`src/rtl/lsu_pkg.sv`:
```
// lsu_pkg: size encodings, FSM states and store lane helpers for the load/store controller
package lsu_pkg;
   localparam logic [1:0] LSU_BYTE = 2'd0;
   localparam logic [1:0] LSU_HALF = 2'd1;
   localparam logic [1:0] LSU_WORD = 2'd2;

   typedef enum logic [1:0] {ST_IDLE, ST_ACCESS, ST_RDATA, ST_RESP} lsu_state_e;

   function automatic logic [3:0] lsu_be(input logic [1:0] size, input logic [1:0] off);
      return size == LSU_BYTE ? 4'b0001 << off : size == LSU_HALF ? 4'b0011 << off : 4'b1111;
   endfunction

   function automatic logic [31:0] lsu_wdata(input logic [1:0] size, input logic [31:0] data);
      return size == LSU_BYTE ? {4{data[7:0]}} : size == LSU_HALF ? {2{data[15:0]}} : data;
   endfunction
endpackage

```
`src/rtl/lsu_load_align.sv`:
```
// lsu_load_align: right-aligns the addressed load lane and sign/zero-extends it
module lsu_load_align
   import lsu_pkg::*;
(
   input  logic [31:0] rdata_i,
   input  logic [1:0]  offset_i,
   input  logic [1:0]  size_i,
   input  logic        unsigned_i,
   output logic [31:0] data_o
);
   logic [31:0] lane;
   assign lane = rdata_i >> {offset_i, 3'b000};
   always_comb
      data_o = size_i == LSU_BYTE ? {{24{~unsigned_i & lane[7]}}, lane[7:0]} :
               size_i == LSU_HALF ? {{16{~unsigned_i & lane[15]}}, lane[15:0]} : lane;
endmodule

```
`src/rtl/lsu_ram_ctrl.sv`:
```
// lsu_ram_ctrl: single-outstanding load/store controller in front of a byte-write RAM
module lsu_ram_ctrl
   import lsu_pkg::*;
#(
   parameter int ADDR_WIDTH = 10
) (
   input  logic                  clk_i,
   input  logic                  rstn_i,
   input  logic                  req_valid_i,
   output logic                  req_ready_o,
   input  logic                  req_we_i,
   input  logic [1:0]            req_size_i,
   input  logic                  req_unsigned_i,
   input  logic [31:0]           req_addr_i,
   input  logic [31:0]           req_wdata_i,
   output logic                  rsp_valid_o,
   output logic                  rsp_err_o,
   output logic [31:0]           rsp_rdata_o,
   output logic [3:0]            ram_we_o,
   output logic [ADDR_WIDTH-1:0] ram_addr_o,
   output logic [31:0]           ram_wdata_o,
   input  logic [31:0]           ram_rdata_i
);
   lsu_state_e            state_q, state_d;
   logic [1:0]            off_q, off_d, size_q, size_d;
   logic                  uns_q, uns_d, we_q, we_d;
   logic                  rsp_valid_q, rsp_valid_d, rsp_err_q, rsp_err_d;
   logic [31:0]           rsp_rdata_q, rsp_rdata_d, ram_wdata_q, ram_wdata_d;
   logic [3:0]            ram_we_q, ram_we_d;
   logic [ADDR_WIDTH-1:0] ram_addr_q, ram_addr_d;
   logic                  req_err;
   logic [31:0]           load_data;

   assign req_err = req_size_i == 2'd3 || (req_size_i == LSU_HALF && req_addr_i[0]) ||
                    (req_size_i == LSU_WORD && req_addr_i[1:0] != 2'd0) || |req_addr_i[31:ADDR_WIDTH+2];

   lsu_load_align u_align (
      .rdata_i   (ram_rdata_i),
      .offset_i  (off_q),
      .size_i    (size_q),
      .unsigned_i(uns_q),
      .data_o    (load_data)
   );

   always_comb begin
      state_d = state_q;
      off_d = off_q;
      size_d = size_q;
      uns_d = uns_q;
      we_d = we_q;
      rsp_err_d = rsp_err_q;
      rsp_rdata_d = rsp_rdata_q;
      ram_we_d = '0;
      ram_addr_d = ram_addr_q;
      ram_wdata_d = ram_wdata_q;
      case (state_q)
         ST_IDLE: if (req_valid_i) begin
            off_d = req_addr_i[1:0];
            size_d = req_size_i;
            uns_d = req_unsigned_i;
            we_d = req_we_i;
            rsp_err_d = req_err;
            rsp_rdata_d = '0;
            state_d = req_err ? ST_RESP : ST_ACCESS;
            if (!req_err) begin
               ram_addr_d = req_addr_i[ADDR_WIDTH+1:2];
               ram_we_d = req_we_i ? lsu_be(req_size_i, req_addr_i[1:0]) : 4'b0000;
               ram_wdata_d = req_we_i ? lsu_wdata(req_size_i, req_wdata_i) : ram_wdata_q;
            end
         end
         ST_ACCESS: state_d = we_q ? ST_RESP : ST_RDATA;
         ST_RDATA: begin
            rsp_rdata_d = load_data;
            state_d = ST_RESP;
         end
         default: state_d = ST_IDLE;
      endcase
      rsp_valid_d = state_d == ST_RESP;
   end

   always_ff @(posedge clk_i) begin
      if (!rstn_i) begin
         state_q <= ST_IDLE;
         off_q <= '0;
         size_q <= '0;
         uns_q <= 1'b0;
         we_q <= 1'b0;
         rsp_valid_q <= 1'b0;
         rsp_err_q <= 1'b0;
         rsp_rdata_q <= '0;
         ram_we_q <= '0;
         ram_addr_q <= '0;
         ram_wdata_q <= '0;
      end else begin
         state_q <= state_d;
         off_q <= off_d;
         size_q <= size_d;
         uns_q <= uns_d;
         we_q <= we_d;
         rsp_valid_q <= rsp_valid_d;
         rsp_err_q <= rsp_err_d;
         rsp_rdata_q <= rsp_rdata_d;
         ram_we_q <= ram_we_d;
         ram_addr_q <= ram_addr_d;
         ram_wdata_q <= ram_wdata_d;
      end
   end

   assign req_ready_o = state_q == ST_IDLE;
   assign rsp_valid_o = rsp_valid_q;
   assign rsp_err_o = rsp_err_q;
   assign rsp_rdata_o = rsp_rdata_q;
   assign ram_we_o = ram_we_q;
   assign ram_addr_o = ram_addr_q;
   assign ram_wdata_o = ram_wdata_q;
endmodule

```
`config.mk`:
```
export PLATFORM = ihp-sg13g2
export DESIGN_NAME = lsu_ram_ctrl
export DESIGN_NICKNAME = d
export VERILOG_FILES = /design/src/rtl/lsu_pkg.sv /design/src/rtl/lsu_load_align.sv /design/src/rtl/lsu_ram_ctrl.sv
export SDC_FILE = /design/constraint.sdc
export NUM_CORES = 1
export LEC_CHECK = 0
export ABC_AREA = 1
export BUFFER_PORTS_ARGS = -buffer_cell sg13g2_buf_4
export CAP_MARGIN = 10
export CORE_AREA = 18 18 156 159
export CTS_BUF_LIST = sg13g2_buf_16
export DETAILED_ROUTE_END_ITERATION = 16
export DIE_AREA = 0 0 174 177
export PLACE_DENSITY = 0.78
export SYNTH_ARGS = -nofsm -noshare
export SYNTH_HDL_FRONTEND = slang
export SYNTH_SLANG_ARGS = --single-unit
```
`constraint.sdc`:
```
create_clock -name clk_i -period 1.2 [get_ports clk_i]
set_input_delay 0.12 -clock clk_i [delete_from_list [all_inputs] [get_ports clk_i]]
set_output_delay 0.12 -clock clk_i [all_outputs]
set_load 0.05 [all_outputs]
```
### Word-level counts from Yosys, hierarchy flattened

Cells that the tools add are included.

* flip-flop bits (word level): 88
* latch bits: 0
* bits in writable memories: 0
* memory bits (read-only): 0
* input port bits: 103
* output and inout bits: 81
* logic and storage cells: 58
* memories kept: 0

* $add $sub $neg: 0
* multiply operators: 0
* div/mod/pow operators: 0
* $lt $le $gt $ge: 0
* equal/unequal tests: 8
* shift-type cells: 3
* multiplexer cells: 12
* bitwise gates (word level): 8
* reductions and logical operators: 16

Operators with widths (count)
* 32-bit two-way mux: 5
* 32-bit one-hot mux with 2 select lines: 1
* 32-bit by 5-bit right shift with 32-bit output: 1
* 20-bit OR reduction: 1
* 2-bit == test, second input constant: 4
* 4-bit two-way mux: 2
* 2-bit by 1-bit == test with 1-bit output, second input constant: 3
* 2-bit logical NOT: 3
* 1-bit NOT: 6
* 2-bit one-hot mux with 3 select lines: 1
* 5-bit OR reduction: 1
* 2-bit two-way mux: 2
* 2-bit AND reduction: 2
* 4-bit AND reduction: 1
* 2-bit nonzero test: 2
* 1-bit by 2-bit left shift with 4-bit output, first input constant: 1
* 2-bit by 2-bit left shift with 4-bit output, first input constant: 1
* 1-bit logical OR: 3
* 3-bit AND reduction: 1
* 1-bit bitwise AND: 2
* 1-bit logical AND: 2
* 2-bit != test, second input constant: 1
* 1-bit two-way mux: 1

### Logic depth before layout (Yosys ltp)

Gate-level depths: netlist of run 1.

* depth after elaboration: 9
* gate-level depth with buffers: 11
* mapped depth without buffers: 8

### Cells and area by module

From an unflattened synthesis of run 1, not the netlist that was laid out.

* cell total of the unflattened synthesis: 710
* area, all modules: 9495.1 µm²

Modules (own cells, without submodules)
* lsu_ram_ctrl: times used 1, cells each 513, area an instance 7875.1 µm², sequential area each 4311.0 µm²
* lsu_load_align: times used 1, cells each 197, area an instance 1620.0 µm², sequential area each 0.0 µm²

### Worst setup path before layout of run 1

No wires, ideal clock.

* path kind: reg2reg
* start point: register state_q[0]
* end point: register ram_wdata_q[22] (netlist: ram_wdata_o[22])
* setup time: 0.120 ns
* arrival time: 1.050 ns
* required time: 1.080 ns
* path slack: 0.029 ns
* stages on the path, launching flop included: 11
* path buffers: 2
* clock period less this slack: 1.171 ns
* cells stage by stage: dfrbpq_1 nor2_2 inv_1 nor2_2 inv_2 nor2b_2 buf_8 buf_4 nand3_1 nand2_1 nor2_1

* word-level cells in the longest chain between the ends: 2

RTL lines
* start: declaration: RTL line lsu_ram_ctrl.sv:24 `lsu_state_e state_q, state_d;`
* start signal: assignment: RTL line lsu_ram_ctrl.sv:95 `state_q <= state_d;`
* 2-bit logical NOT
* named net req_ready_o: RTL line lsu_ram_ctrl.sv:10 `output logic req_ready_o,`
* 4-bit AND reduction (no line)
* end signal: assignment: RTL line lsu_ram_ctrl.sv:105 `ram_wdata_q <= ram_wdata_d;`
* end: declaration: RTL line lsu_ram_ctrl.sv:28 `logic [31:0] rsp_rdata_q, rsp_rdata_d, ram_wdata_q, ram_wdata_d;`

The timed path passes the listed nets, and every way through them passes these cells.
A chain may end at the register's enable or synchronous reset.

### Worst setup path in the final report of run 1

* start point: register off_q[0]
* end point: register rsp_rdata_q[21] (netlist: rsp_rdata_o[21])

* word-level cells in the longest chain between the ends: 5
* elaborated cells on any way between the ends: 6
* those cells by class: shift: 1; mux: 3; bitwise: 2

RTL lines
* start: declaration: RTL line lsu_ram_ctrl.sv:25 `logic [1:0] off_q, off_d, size_q, size_d;`
* start signal: assignment: RTL line lsu_ram_ctrl.sv:84 `off_q <= '0;`
* start signal: assignment: RTL line lsu_ram_ctrl.sv:96 `off_q <= off_d;`
* 32-bit by 5-bit right shift with 32-bit output *: RTL line lsu_load_align.sv:12 `assign lane = rdata_i >> {offset_i, 3'b000};`
* 1-bit bitwise AND: RTL line lsu_load_align.sv:15 `size_i == LSU_HALF ? {{16{~unsigned_i & lane[15]}}, lane[15:0]} : lane;`
* 32-bit two-way mux: RTL line lsu_load_align.sv:15
* 32-bit two-way mux *: RTL line lsu_load_align.sv:14 `data_o = size_i == LSU_BYTE ? {{24{~unsigned_i & lane[7]}}, lane[7:0]} :`
* 32-bit one-hot mux with 2 select lines *: RTL line lsu_ram_ctrl.sv:56 `case (state_q)`
* end signal: assignment: RTL line lsu_ram_ctrl.sv:102 `rsp_rdata_q <= rsp_rdata_d;`
* end: declaration: RTL line lsu_ram_ctrl.sv:28

Mark *: on every way between the ends. The rest lies on a longest branch, timed or not.

==> results of run 1 <==
flip-flops by register name, summed over array words and instances, names as in the netlist, 2 cells and up:
signal,cells
ram_addr_o,10
ram_wdata_o,32
ram_we_o,4
rsp_rdata_o,32
off_q,2
size_q,2
state_q,2
Yosys cell counts, drive strengths merged:
cell    instances
a21o            1
a21oi         130
a221oi          9
and2            3
buf            58
dfrbpq         88
inv            44
nand2         146
nand2b         10
nand3          83
nand4           1
nor2           89
nor2b           7
o21ai          23
or2             1
tiehi           1
final timing paths:
path	slack (ns)	to	start
hold reg to reg	0.29	ram_wdata_o[9]	ram_wdata_o[9]
setup reg to reg	0.06	rsp_rdata_o[21]	off_q[0]
setup / recovery	0.06	rsp_rdata_o[21]	off_q[0]
hold / removal	0.08	ram_wdata_o[13]	rstn_i
per-layer routing:
| metal | routed length [um] | part of all wire | vias to the layer above | GRT usage |
|---|---|---|---|---|
| Metal1 | - | - | 2943 | - |
| Metal2 | 13000 | 0.54 | 2487 | 0.282 |
| Metal3 | 9920 | 0.41 | 175 | 0.152 |
| Metal4 | 1040 | 0.043 | 0 | 0.00269 |
| Metal5 | 0 | 0 | - | 0 |
cell families after synthesis:
kind of cell    Yosys count  share of synthesized area
compound gates          163                      0.165
flops                    88                      0.462
simple gates            340                      0.287
buf+inv                 102                     0.0857
other cells               1                   0.000778
worst max-delay path: stages (launching register included):
cell and delay [ns]:
dfrbpq_1 0.26, buf_4 0.16, buf_1 0.13, nand2_1 0.07
o21ai_1 0.07, a21oi_1 0.10, nand2_1 0.05, nand3_1 0.09
a21oi_1 0.09
cells in the final DEF (no fill, tap or decap):
cell	n
a21o_2	1
a21oi_1	129
a21oi_2	1
a221oi_1	9
and2_1	3
buf_1	69
buf_16	17
buf_2	16
buf_4	187
buf_8	13
dfrbpq_1	88
inv_1	48
inv_2	2
inv_4	2
nand2_1	144
nand2_2	2
nand2b_1	10
nand3_1	83
nand4_1	1
nor2_1	87
nor2_2	2
nor2b_1	5
nor2b_2	2
o21ai_1	23
or2_1	1
tiehi	88
power by group through the flow:
stage	sequential, mW	clock (mW)	combinational (mW)
2_1_floorplan	4.38	0	0.671
6_report	4.21	3.00	1.40
5_1_grt	4.21	3.16	1.53
3_5_place_dp	4.24	0	1.37
3_3_place_gp	4.23	0	1.34
4_1_cts	4.21	3.04	1.38
repair_timing:
| item | 4_1_cts | 5_1_grt |
|---|---|---|
| setup buffers | 0 | 3 |
| gates resized for setup | 1 | 15 |
| hold buffers | 0 | 0 |
| setup endpoints to repair | 1 | 44 |
| pin swaps | 0 | 2 |
layout make-up:
type	instances	area, um2
Clock inverter	8	43.5
Tie cell	88	639
Inverter	44	254
Clock buffer	17	771
Fill cell	911	5360
Sequential cell	88	4310
Timing Repair Buffer	285	3670
Multi-Input combinational cell	503	4220
==> results.sh, run 1 <==
export IMPL_drive_gt1_frac=0.237
export IMPL_syn_to_final_growth_pct=49.0
export IMPL_netlist_area_um2=9330
export IMPL_ys_seq_elements=88
export IMPL_numCtsBuffers=17
export IMPL_finalCriticalPeriod_ns=1.14
export IMPL_antenna_found_initial=0
export IMPL_worst_slew_margin_rel=0.857
export IMPL_routed_wl_um=24000
export IMPL_coreArea_um2=19300
export IMPL_synthCells=694
export IMPL_dp_hpwl_um=19800
export IMPL_clock_path_buffers=2
export IMPL_cp_max_fo=8
export IMPL_clock_root_buffer="buf_16"
export IMPL_drcViolationCount=0
export IMPL_critPathRequiredTime_ns=1.29
export IMPL_yosys_warnings=1
export IMPL_drt_pre_antenna_iters=4
export IMPL_post_place_ws_ns=0.0156
export IMPL_clockPowerShare=0.348
export IMPL_p_per_area_nw_per_um2=619
export IMPL_final_cells=1033
export IMPL_setup_violations=0
export IMPL_place_area_um2=13000
export IMPL_synth_top_area_cell="dfrbpq_1"
export IMPL_clk_pin_slew_worst_paths_ns=0.03
export IMPL_violations="max-fanout violations"
export IMPL_tns_ns=0
export IMPL_placed_cells=1005
export IMPL_worst_setup_path_type="flop to flop"
export IMPL_diodes=0
export IMPL_final_antenna_net_count=0
export IMPL_taps=0
export IMPL_yosysSeqAreaShare=0.462
export IMPL_grt_pass1_wl_um=37000
export IMPL_p_leak_nw=446
export IMPL_worst_setup_path_end_kind="flop"
export IMPL_chipWidth_um=174
export IMPL_drt_iter0_drc=342
export IMPL_reg2regPathDepth=8
export IMPL_nets=1130
export IMPL_swShare=0.212
export IMPL_drv_fanout=1
export IMPL_gp_congestion=0.572
export IMPL_synth_avg_cell_area_um2=13.4
export IMPL_rsz0062_at_grt="yes"
export IMPL_cts_sink_count=88
export IMPL_num_vias=5605
export IMPL_hold_viol=0
export IMPL_final_max_slew_violation_count=0
export IMPL_combPwrFrac=0.163
export IMPL_fin_skew_ns=0.0146
export IMPL_critPathLaunchType="flop"
export IMPL_h_tree_depth=4
export IMPL_cp_data_arrival_time_ns=1.24
export IMPL_stdcell_area_um2=13900
export IMPL_ys_types=24
export IMPL_final_period_utilization=0.952
export IMPL_min_path_cells=3
export IMPL_netSwitchingPower_mw=1.83
export IMPL_drv_cap=0
export IMPL_vdd_ir_drop_worst_mv=9.88
export IMPL_yosysTopAreaCellShare=0.462
export IMPL_grt_pass1_vias=5686
export IMPL_fmax_ghz=0.875
export IMPL_grt_usage=0.105
export IMPL_cts_tree="built"
export IMPL_grt_max_degree=17
export IMPL_wire_per_inst_um=23.2
export IMPL_hp_class="primary input to flop"
export IMPL_placementRows=37
export IMPL_fin_total_pwr_mw=8.61
export IMPL_pwr_share_seq=0.489
export IMPL_die_y_um=177
export IMPL_utilization=0.722
export IMPL_start_util=0.484
export IMPL_gr_total_overflow=0
export IMPL_vias_per_cell=5.43
export IMPL_worst_slew_pin_slew_ns=0.359
export IMPL_timing_hold_ws_ns=0.0846
export IMPL_layout_setup_ws_ns=0.0575
export IMPL_io_pins=184
export IMPL_io_buffers=183
export IMPL_dieArea_um2=30800
export IMPL_synthTopCellsByArea="dfrbpq_1 (46%), a21oi_1 (13%), nand2_1 (11%)"
export IMPL_status="complete, but fails checks"
export IMPL_p_int_mw=6.78
export IMPL_clock_latency_ns=0.22
(Power assumes the default switching activity.)
==> run 2: changes to the inputs <==
- GPL_ROUTABILITY_DRIVEN: not set -> 0
- RECOVER_POWER: not set -> 100
- SLEW_MARGIN: not set -> 20
==> run 2 against run 1 <==
Net effect:
- the run still ends with max-fanout violations unresolved
- global-route usage is the same
- core utilization decreased by 3.0 points
- combinational power is 4% lower
- total power fell by 0.85%
- via count rose by 0.27%
- design area is 4.1% lower
- sequential power barely moved
- die area stayed put
- sequential cell count unchanged
- fmax decreased by 0.23%
- setup slack lost 0.0026 ns
- clock skew shrank 0.0019 ns
- critical path type unchanged
- largest cell class unchanged
- largest power group unchanged
==> results.sh, run 2 (same netlist as run 1, synthesis figures left out) <==
export IMPL_final_antenna_net_count=0
export IMPL_rsz0062_at_grt="yes"
export IMPL_hold_buffers=0
export IMPL_diodes=0
export IMPL_final_period_utilization=0.954
export IMPL_utilization=0.692
export IMPL_chipWidth_um=174
export IMPL_clock_root_buffer="buf_16"
export IMPL_combPwrFrac=0.157
export IMPL_clock_latency_ns=0.22
export IMPL_layout_common_cells="buf_1 (148), nand2_1 (144), a21oi_1 (129), buf_4 (108)"
export IMPL_clk_pin_slew_worst_paths_ns=0.03
export IMPL_drv_fanout=1
export IMPL_cts_sink_count=88
export IMPL_num_vias=5620
export IMPL_cp_max_fo=8
export IMPL_stdcell_area_um2=13300
export IMPL_pwr_share_seq=0.492
export IMPL_hp_class="primary input to flop"
export IMPL_grt_pass1_vias=5686
export IMPL_critPathLaunchType="flop"
export IMPL_syn_to_final_growth_pct=42.8
export IMPL_final_max_slew_violation_count=0
export IMPL_fill_cells=973
export IMPL_min_path_cells=3
export IMPL_vdd_ir_drop_worst_mv=9.95
export IMPL_drt_iter0_drc=285
export IMPL_swShare=0.213
export IMPL_vias_per_cell=5.44
export IMPL_die_y_um=177
export IMPL_io_pins=184
export IMPL_cts_tree="built"
export IMPL_p_per_area_nw_per_um2=640
export IMPL_drt_pre_antenna_iters=5
export IMPL_finalCriticalPeriod_ns=1.15
export IMPL_violations="max-fanout violations"
export IMPL_numCtsBuffers=17
export IMPL_placementRows=37
export IMPL_grt_max_degree=17
export IMPL_taps=0
export IMPL_fmax_ghz=0.873
export IMPL_start_util=0.484
export IMPL_worst_slew_margin_rel=0.854
export IMPL_netSwitchingPower_mw=1.82
export IMPL_dieArea_um2=30800
export IMPL_worst_setup_path_type="flop to flop"
export IMPL_drv_cap=0
export IMPL_nets=1130
export IMPL_grt_pass1_wl_um=37000
export IMPL_antenna_found_initial=0
export IMPL_critPathRequiredTime_ns=1.29
export IMPL_fin_skew_ns=0.0127
export IMPL_h_tree_depth=4
export IMPL_worst_setup_path_end_kind="flop"
export IMPL_drcViolationCount=0
export IMPL_p_int_mw=6.72
export IMPL_routed_wl_um=24100
export IMPL_gr_total_overflow=0
export IMPL_coreArea_um2=19300
export IMPL_clock_path_buffers=2
export IMPL_place_area_um2=13000
export IMPL_clockPowerShare=0.351
export IMPL_p_leak_nw=458
export IMPL_setup_violations=0
export IMPL_grt_usage=0.105
export IMPL_worst_slew_pin_slew_ns=0.367
export IMPL_final_common_cell="buf_1"
export IMPL_status="complete, but fails checks"
export IMPL_wire_per_inst_um=23.3
export IMPL_timing_hold_ws_ns=0.0896
export IMPL_io_buffers=183
export IMPL_dp_hpwl_um=19800
export IMPL_hold_viol=0
export IMPL_reg2regPathDepth=8
export IMPL_drive_gt1_frac=0.161
export IMPL_cp_data_arrival_time_ns=1.24
-- run 2: cell type report --
type                            instances  area, um2  share of cell area
Timing Repair Buffer                  285       3090               0.232
Clock buffer                           17        771              0.0578
Sequential cell                        88       4310               0.323
Clock inverter                          8       43.5             0.00327
Tie cell                               88        639              0.0479
Multi-Input combinational cell        503       4220               0.317
Inverter                               44        254              0.0191
-- run 2: through the flow --
stage	total power, mW	setup WS [ns]	TNS, ns	cells
2_1_floorplan	5.05	0.0294	0	781
3_3_place_gp	5.57	0.0530	0	1005
3_5_place_dp	5.60	0.0156	0	1005
4_1_cts	8.62	0.00386	0	1030
5_1_grt	8.83	-0.000715	-0.000867	1033
6_report	8.54	0.0548	0	1033
-- run 2: timing repair --
item	CTS	global route
hold endpoints to repair	0	0
gates cloned	0	0
endpoints found under the setup margin	1	44
pin swaps	0	2
setup buffers	0	3
gates resized for setup	1	15
-- run 2: routing by layer --
| metal | global-route usage | routed length [um] |
|---|---|---|
| Metal5 | 0 | 3 |
| Metal4 | 0.00269 | 1010 |
| Metal3 | 0.152 | 9970 |
| Metal2 | 0.282 | 13100 |
-- run 2: path summary, 6_finish.rpt --
| path | start | endpoint | slack, ns |
|---|---|---|---|
| worst max-delay path | off_q[0] | rsp_rdata_o[21] | 0.05 |
| worst min-delay path | rstn_i | ram_wdata_o[6] | 0.09 |
| worst max register to register | off_q[0] | rsp_rdata_o[21] | 0.05 |
| worst min register to register | ram_addr_o[5] | ram_addr_o[5] | 0.29 |
-- run 2: critical path, cell delays in order, from the launching register on --
cell and delay, ns:
dfrbpq_1 0.26, buf_4 0.16, buf_1 0.14, nand2_1 0.07, o21ai_1 0.07, a21oi_1 0.10
nand2_1 0.05, nand3_1 0.09, a21oi_1 0.08
-- run 2: power groups by stage --
stage	sequential (mW)	clock, mW	combinational (mW)
6_report	4.20	3.00	1.34
5_1_grt	4.21	3.16	1.47
2_1_floorplan	4.38	0	0.671
3_5_place_dp	4.24	0	1.37
4_1_cts	4.21	3.04	1.38
3_3_place_gp	4.23	0	1.34
==> run 3: changes to the inputs <==
- ABC_AREA: 1 -> not set
- CORE_AREA: 18 18 156 159 -> 18 18 157 160
- DIE_AREA: 0 0 174 177 -> 0 0 175 178
==> run 3 against run 2 <==
Net effect:
- the run still ends with max-fanout violations unresolved
- sequential share of layout area grew 0.80 points
- count of clock-buffer cells in the layout is the same
- combinational power is 12% lower
- hold slack gained 0.0045 ns
- total power fell by 2.0%
- highest routed layer unchanged
- via count shrank 16%
- sequential cell count is the same
- synthesized area is 1.1% higher
- wire length fell by 4.0%
==> results.sh, run 3 <==
export IMPL_hp_start="req_unsigned_i"
export IMPL_rr_endpoint="rsp_rdata_o[19]"
export IMPL_critPathRequiredTime_ns=1.30
export IMPL_hp_class="primary input to flop"
export IMPL_worst_slew_margin_rel=0.884
export IMPL_cp_slowest_cell="dfrbpq_2"
export IMPL_setup_violations=0
export IMPL_cp_data_arrival_time_ns=1.25
export IMPL_drive_gt1_frac=0.178
export IMPL_final_antenna_net_count=0
export IMPL_clock_root_buffer="buf_16"
export IMPL_grt_pass1_wl_um=35100
export IMPL_drcViolationCount=0
export IMPL_multi_input_area_um2=4500
export IMPL_ys_seq_elements=88
export IMPL_cts_sink_count=88
export IMPL_h_tree_depth=4
export IMPL_reg2regPathDepth=6
export IMPL_dp_hpwl_um=19300
export IMPL_syn_to_final_growth_pct=38.1
export IMPL_vias_per_cell=5.49
export IMPL_grt_max_degree=17
export IMPL_finalCriticalPeriod_ns=1.15
export IMPL_seq_area_um2=4320
export IMPL_final_max_slew_violation_count=0
export IMPL_clock_path_buffers=2
export IMPL_numCtsBuffers=17
export IMPL_critPathLaunchType="flop"
export IMPL_p_per_area_nw_per_um2=642
export IMPL_io_buffers=183
export IMPL_cts_tree="built"
export IMPL_holdPathEnd="uns_q"
export IMPL_coreArea_um2=19400
export IMPL_path_buf_inv=2
export IMPL_synthCells=533
export IMPL_status="complete, but fails checks"
export IMPL_layout_common_cells="buf_1 (138), buf_4 (105), tiehi (88), dfrbpq_1 (85), mux2_1 (81)"
export IMPL_critical_path_top_delay_family="compound AO/OA/AOI/OAI gates"
export IMPL_io_pins=184
export IMPL_synth_common_cells="dfrbpq_1 (88), mux2_1 (81), and2_1 (77)"
export IMPL_hold_buffers=0
export IMPL_worst_slew_pin_slew_ns=0.292
export IMPL_drv_cap=0
export IMPL_vdd_ir_drop_worst_mv=25.6
export IMPL_final_period_utilization=0.958
export IMPL_routed_wl_um=23100
export IMPL_rr_startpoint="off_q[1]"
export IMPL_drt_pre_antenna_iters=4
export IMPL_clk_pin_slew_worst_paths_ns=0.02
export IMPL_r2r_slack_ns=0.05
export IMPL_synthTopCellsByArea="dfrbpq_1 (46%), mux2_1 (16%), and2_1 (7.4%)"
export IMPL_violations="max-fanout violations"
export IMPL_hold_viol=0
export IMPL_grt_pass1_vias=4895
export IMPL_path_depth=6
export IMPL_final_cells=858
export IMPL_diodes=0
export IMPL_clock_latency_ns=0.22
export IMPL_drt_iter0_drc=266
export IMPL_num_vias=4707
export IMPL_synth_avg_cell_area_um2=17.7
export IMPL_p_leak_nw=489
export IMPL_taps=0
export IMPL_antenna_found_initial=0
export IMPL_min_path_cells=3
export IMPL_cp_max_fo=8
export IMPL_yosysSeqAreaShare=0.457
export IMPL_grt_usage=0.101
export IMPL_chipWidth_um=175
export IMPL_utilization=0.671
export IMPL_ys_types=37
export IMPL_placed_cells=831
export IMPL_fill_cells=981
export IMPL_worst_setup_path_type="flop to flop"
export IMPL_placementRows=37
export IMPL_wire_per_inst_um=27.0
export IMPL_yosysTopAreaCellShare=0.457
export IMPL_fmax_ghz=0.870
export IMPL_synthMostInstantiatedCell="dfrbpq_1"
export IMPL_cp_cell_sequence="mux2_1 -> a221oi_1 -> buf_2 -> buf_4 -> o21ai_1 -> a21o_1"
export IMPL_netlist_area_um2=9440
export IMPL_ys_flop_type="dfrbpq_1"
export IMPL_die_y_um=178
export IMPL_synth_top_area_cell="dfrbpq_1"
export IMPL_start_util=0.486
export IMPL_worst_setup_path_end_kind="flop"
export IMPL_rsz0062_at_grt="no"
export IMPL_yosys_warnings=1
export IMPL_cpPeakStageDelay_ns=0.22
export IMPL_fin_skew_ns=0.00603
export IMPL_dieArea_um2=31200
export IMPL_drv_fanout=1
export IMPL_final_common_cell="buf_1"
export IMPL_gr_total_overflow=0
export IMPL_nets=955
==> run 3: cell count changes after synthesis, sizes merged, moves of 36 or more <==
| cell | delta |
|---|---|
| nand2 | -113 |
| a21oi | -104 |
| mux2 | +83 |
| and2 | +74 |
| nand3 | -70 |
| nor2 | -59 |
| inv | -36 |
==> run 3: area by class of cell <==
| class | count | share of cell area |
|---|---|---|
| multi-input cells | 392 | 0.345 |
| flip-flops and latches | 88 | 0.331 |
| repair buffers | 257 | 0.208 |
| clock buffers | 17 | 0.0592 |
| tie cells | 88 | 0.0490 |
| inverters | 8 | 0.00348 |
| clock inverters | 8 | 0.00334 |
==> run 3: cells by family after synthesis <==
kind of cell / share of synthesized area
AOI/OAI and AO/OA: 0.107
buffers and inverters: 0.0656
DFF: 0.457
muxes: 0.164
other: 0.000769
and+or+nand+nor: 0.206
==> run 3: per-stage QoR <==
step                      setup slack [ns]  instance area (um2)  power, mW  TNS, ns  hold slack, ns
after floorplan                    -0.0360                10100       4.98    -1.12           0.229
after global placement             -0.0825                12800       5.47    -2.67           0.280
after detailed placement           -0.0985                12800       5.50    -3.07           0.283
after CTS                           0.0229                13600       8.50        0          0.0835
after global routing                0.0130                13000       8.64        0          0.0728
final                               0.0508                13000       8.37        0          0.0941
==> run 3: worst register-to-register path, stage delays in order, from the launching register on <==
cell and delay [ns]:
dfrbpq_2 0.22, mux2_1 0.19, a221oi_1 0.14, buf_2 0.14
buf_4 0.13, o21ai_1 0.08, a21o_1 0.13
==> run 3: metal layers <==
metal   up-vias  wire length [um]  global-route usage
Metal5        -                 1                   0
Metal4        2               664             0.00312
Metal3      115              9740               0.148
Metal2     2108             12700               0.268
Metal1     2482                 -                   -
==> run 3: report_power, final <==
| part | switching, mW | internal, mW | total, mW |
|---|---|---|---|
| Clock | 0.909 | 2.06 | 2.97 |
| Combinational | 0.686 | 0.491 | 1.18 |
| Sequential | 0.0559 | 4.17 | 4.22 |
==> run 3: worst max-delay path by stage <==
stage / startpoint / to / slack (ns)
finish: off_q[1] / rsp_rdata_o[19] / 0.05
global route: off_q[1] / rsp_rdata_o[19] / 0.01
CTS: off_q[1] / rsp_rdata_o[26] / 0.02
detailed placement: req_addr_i[26] / ram_wdata_o[22] / -0.1
global placement: req_addr_i[18] / ram_wdata_o[15] / -0.08
floorplan: state_q[0] / ram_wdata_o[0] / -0.04
==> run 3: what timing repair did <==
| action | 4_1_cts | 5_1_grt |
|---|---|---|
| setup buffers | 0 | 2 |
| resized for setup | 1 | 3 |
| setup endpoints to repair | 6 | 15 |
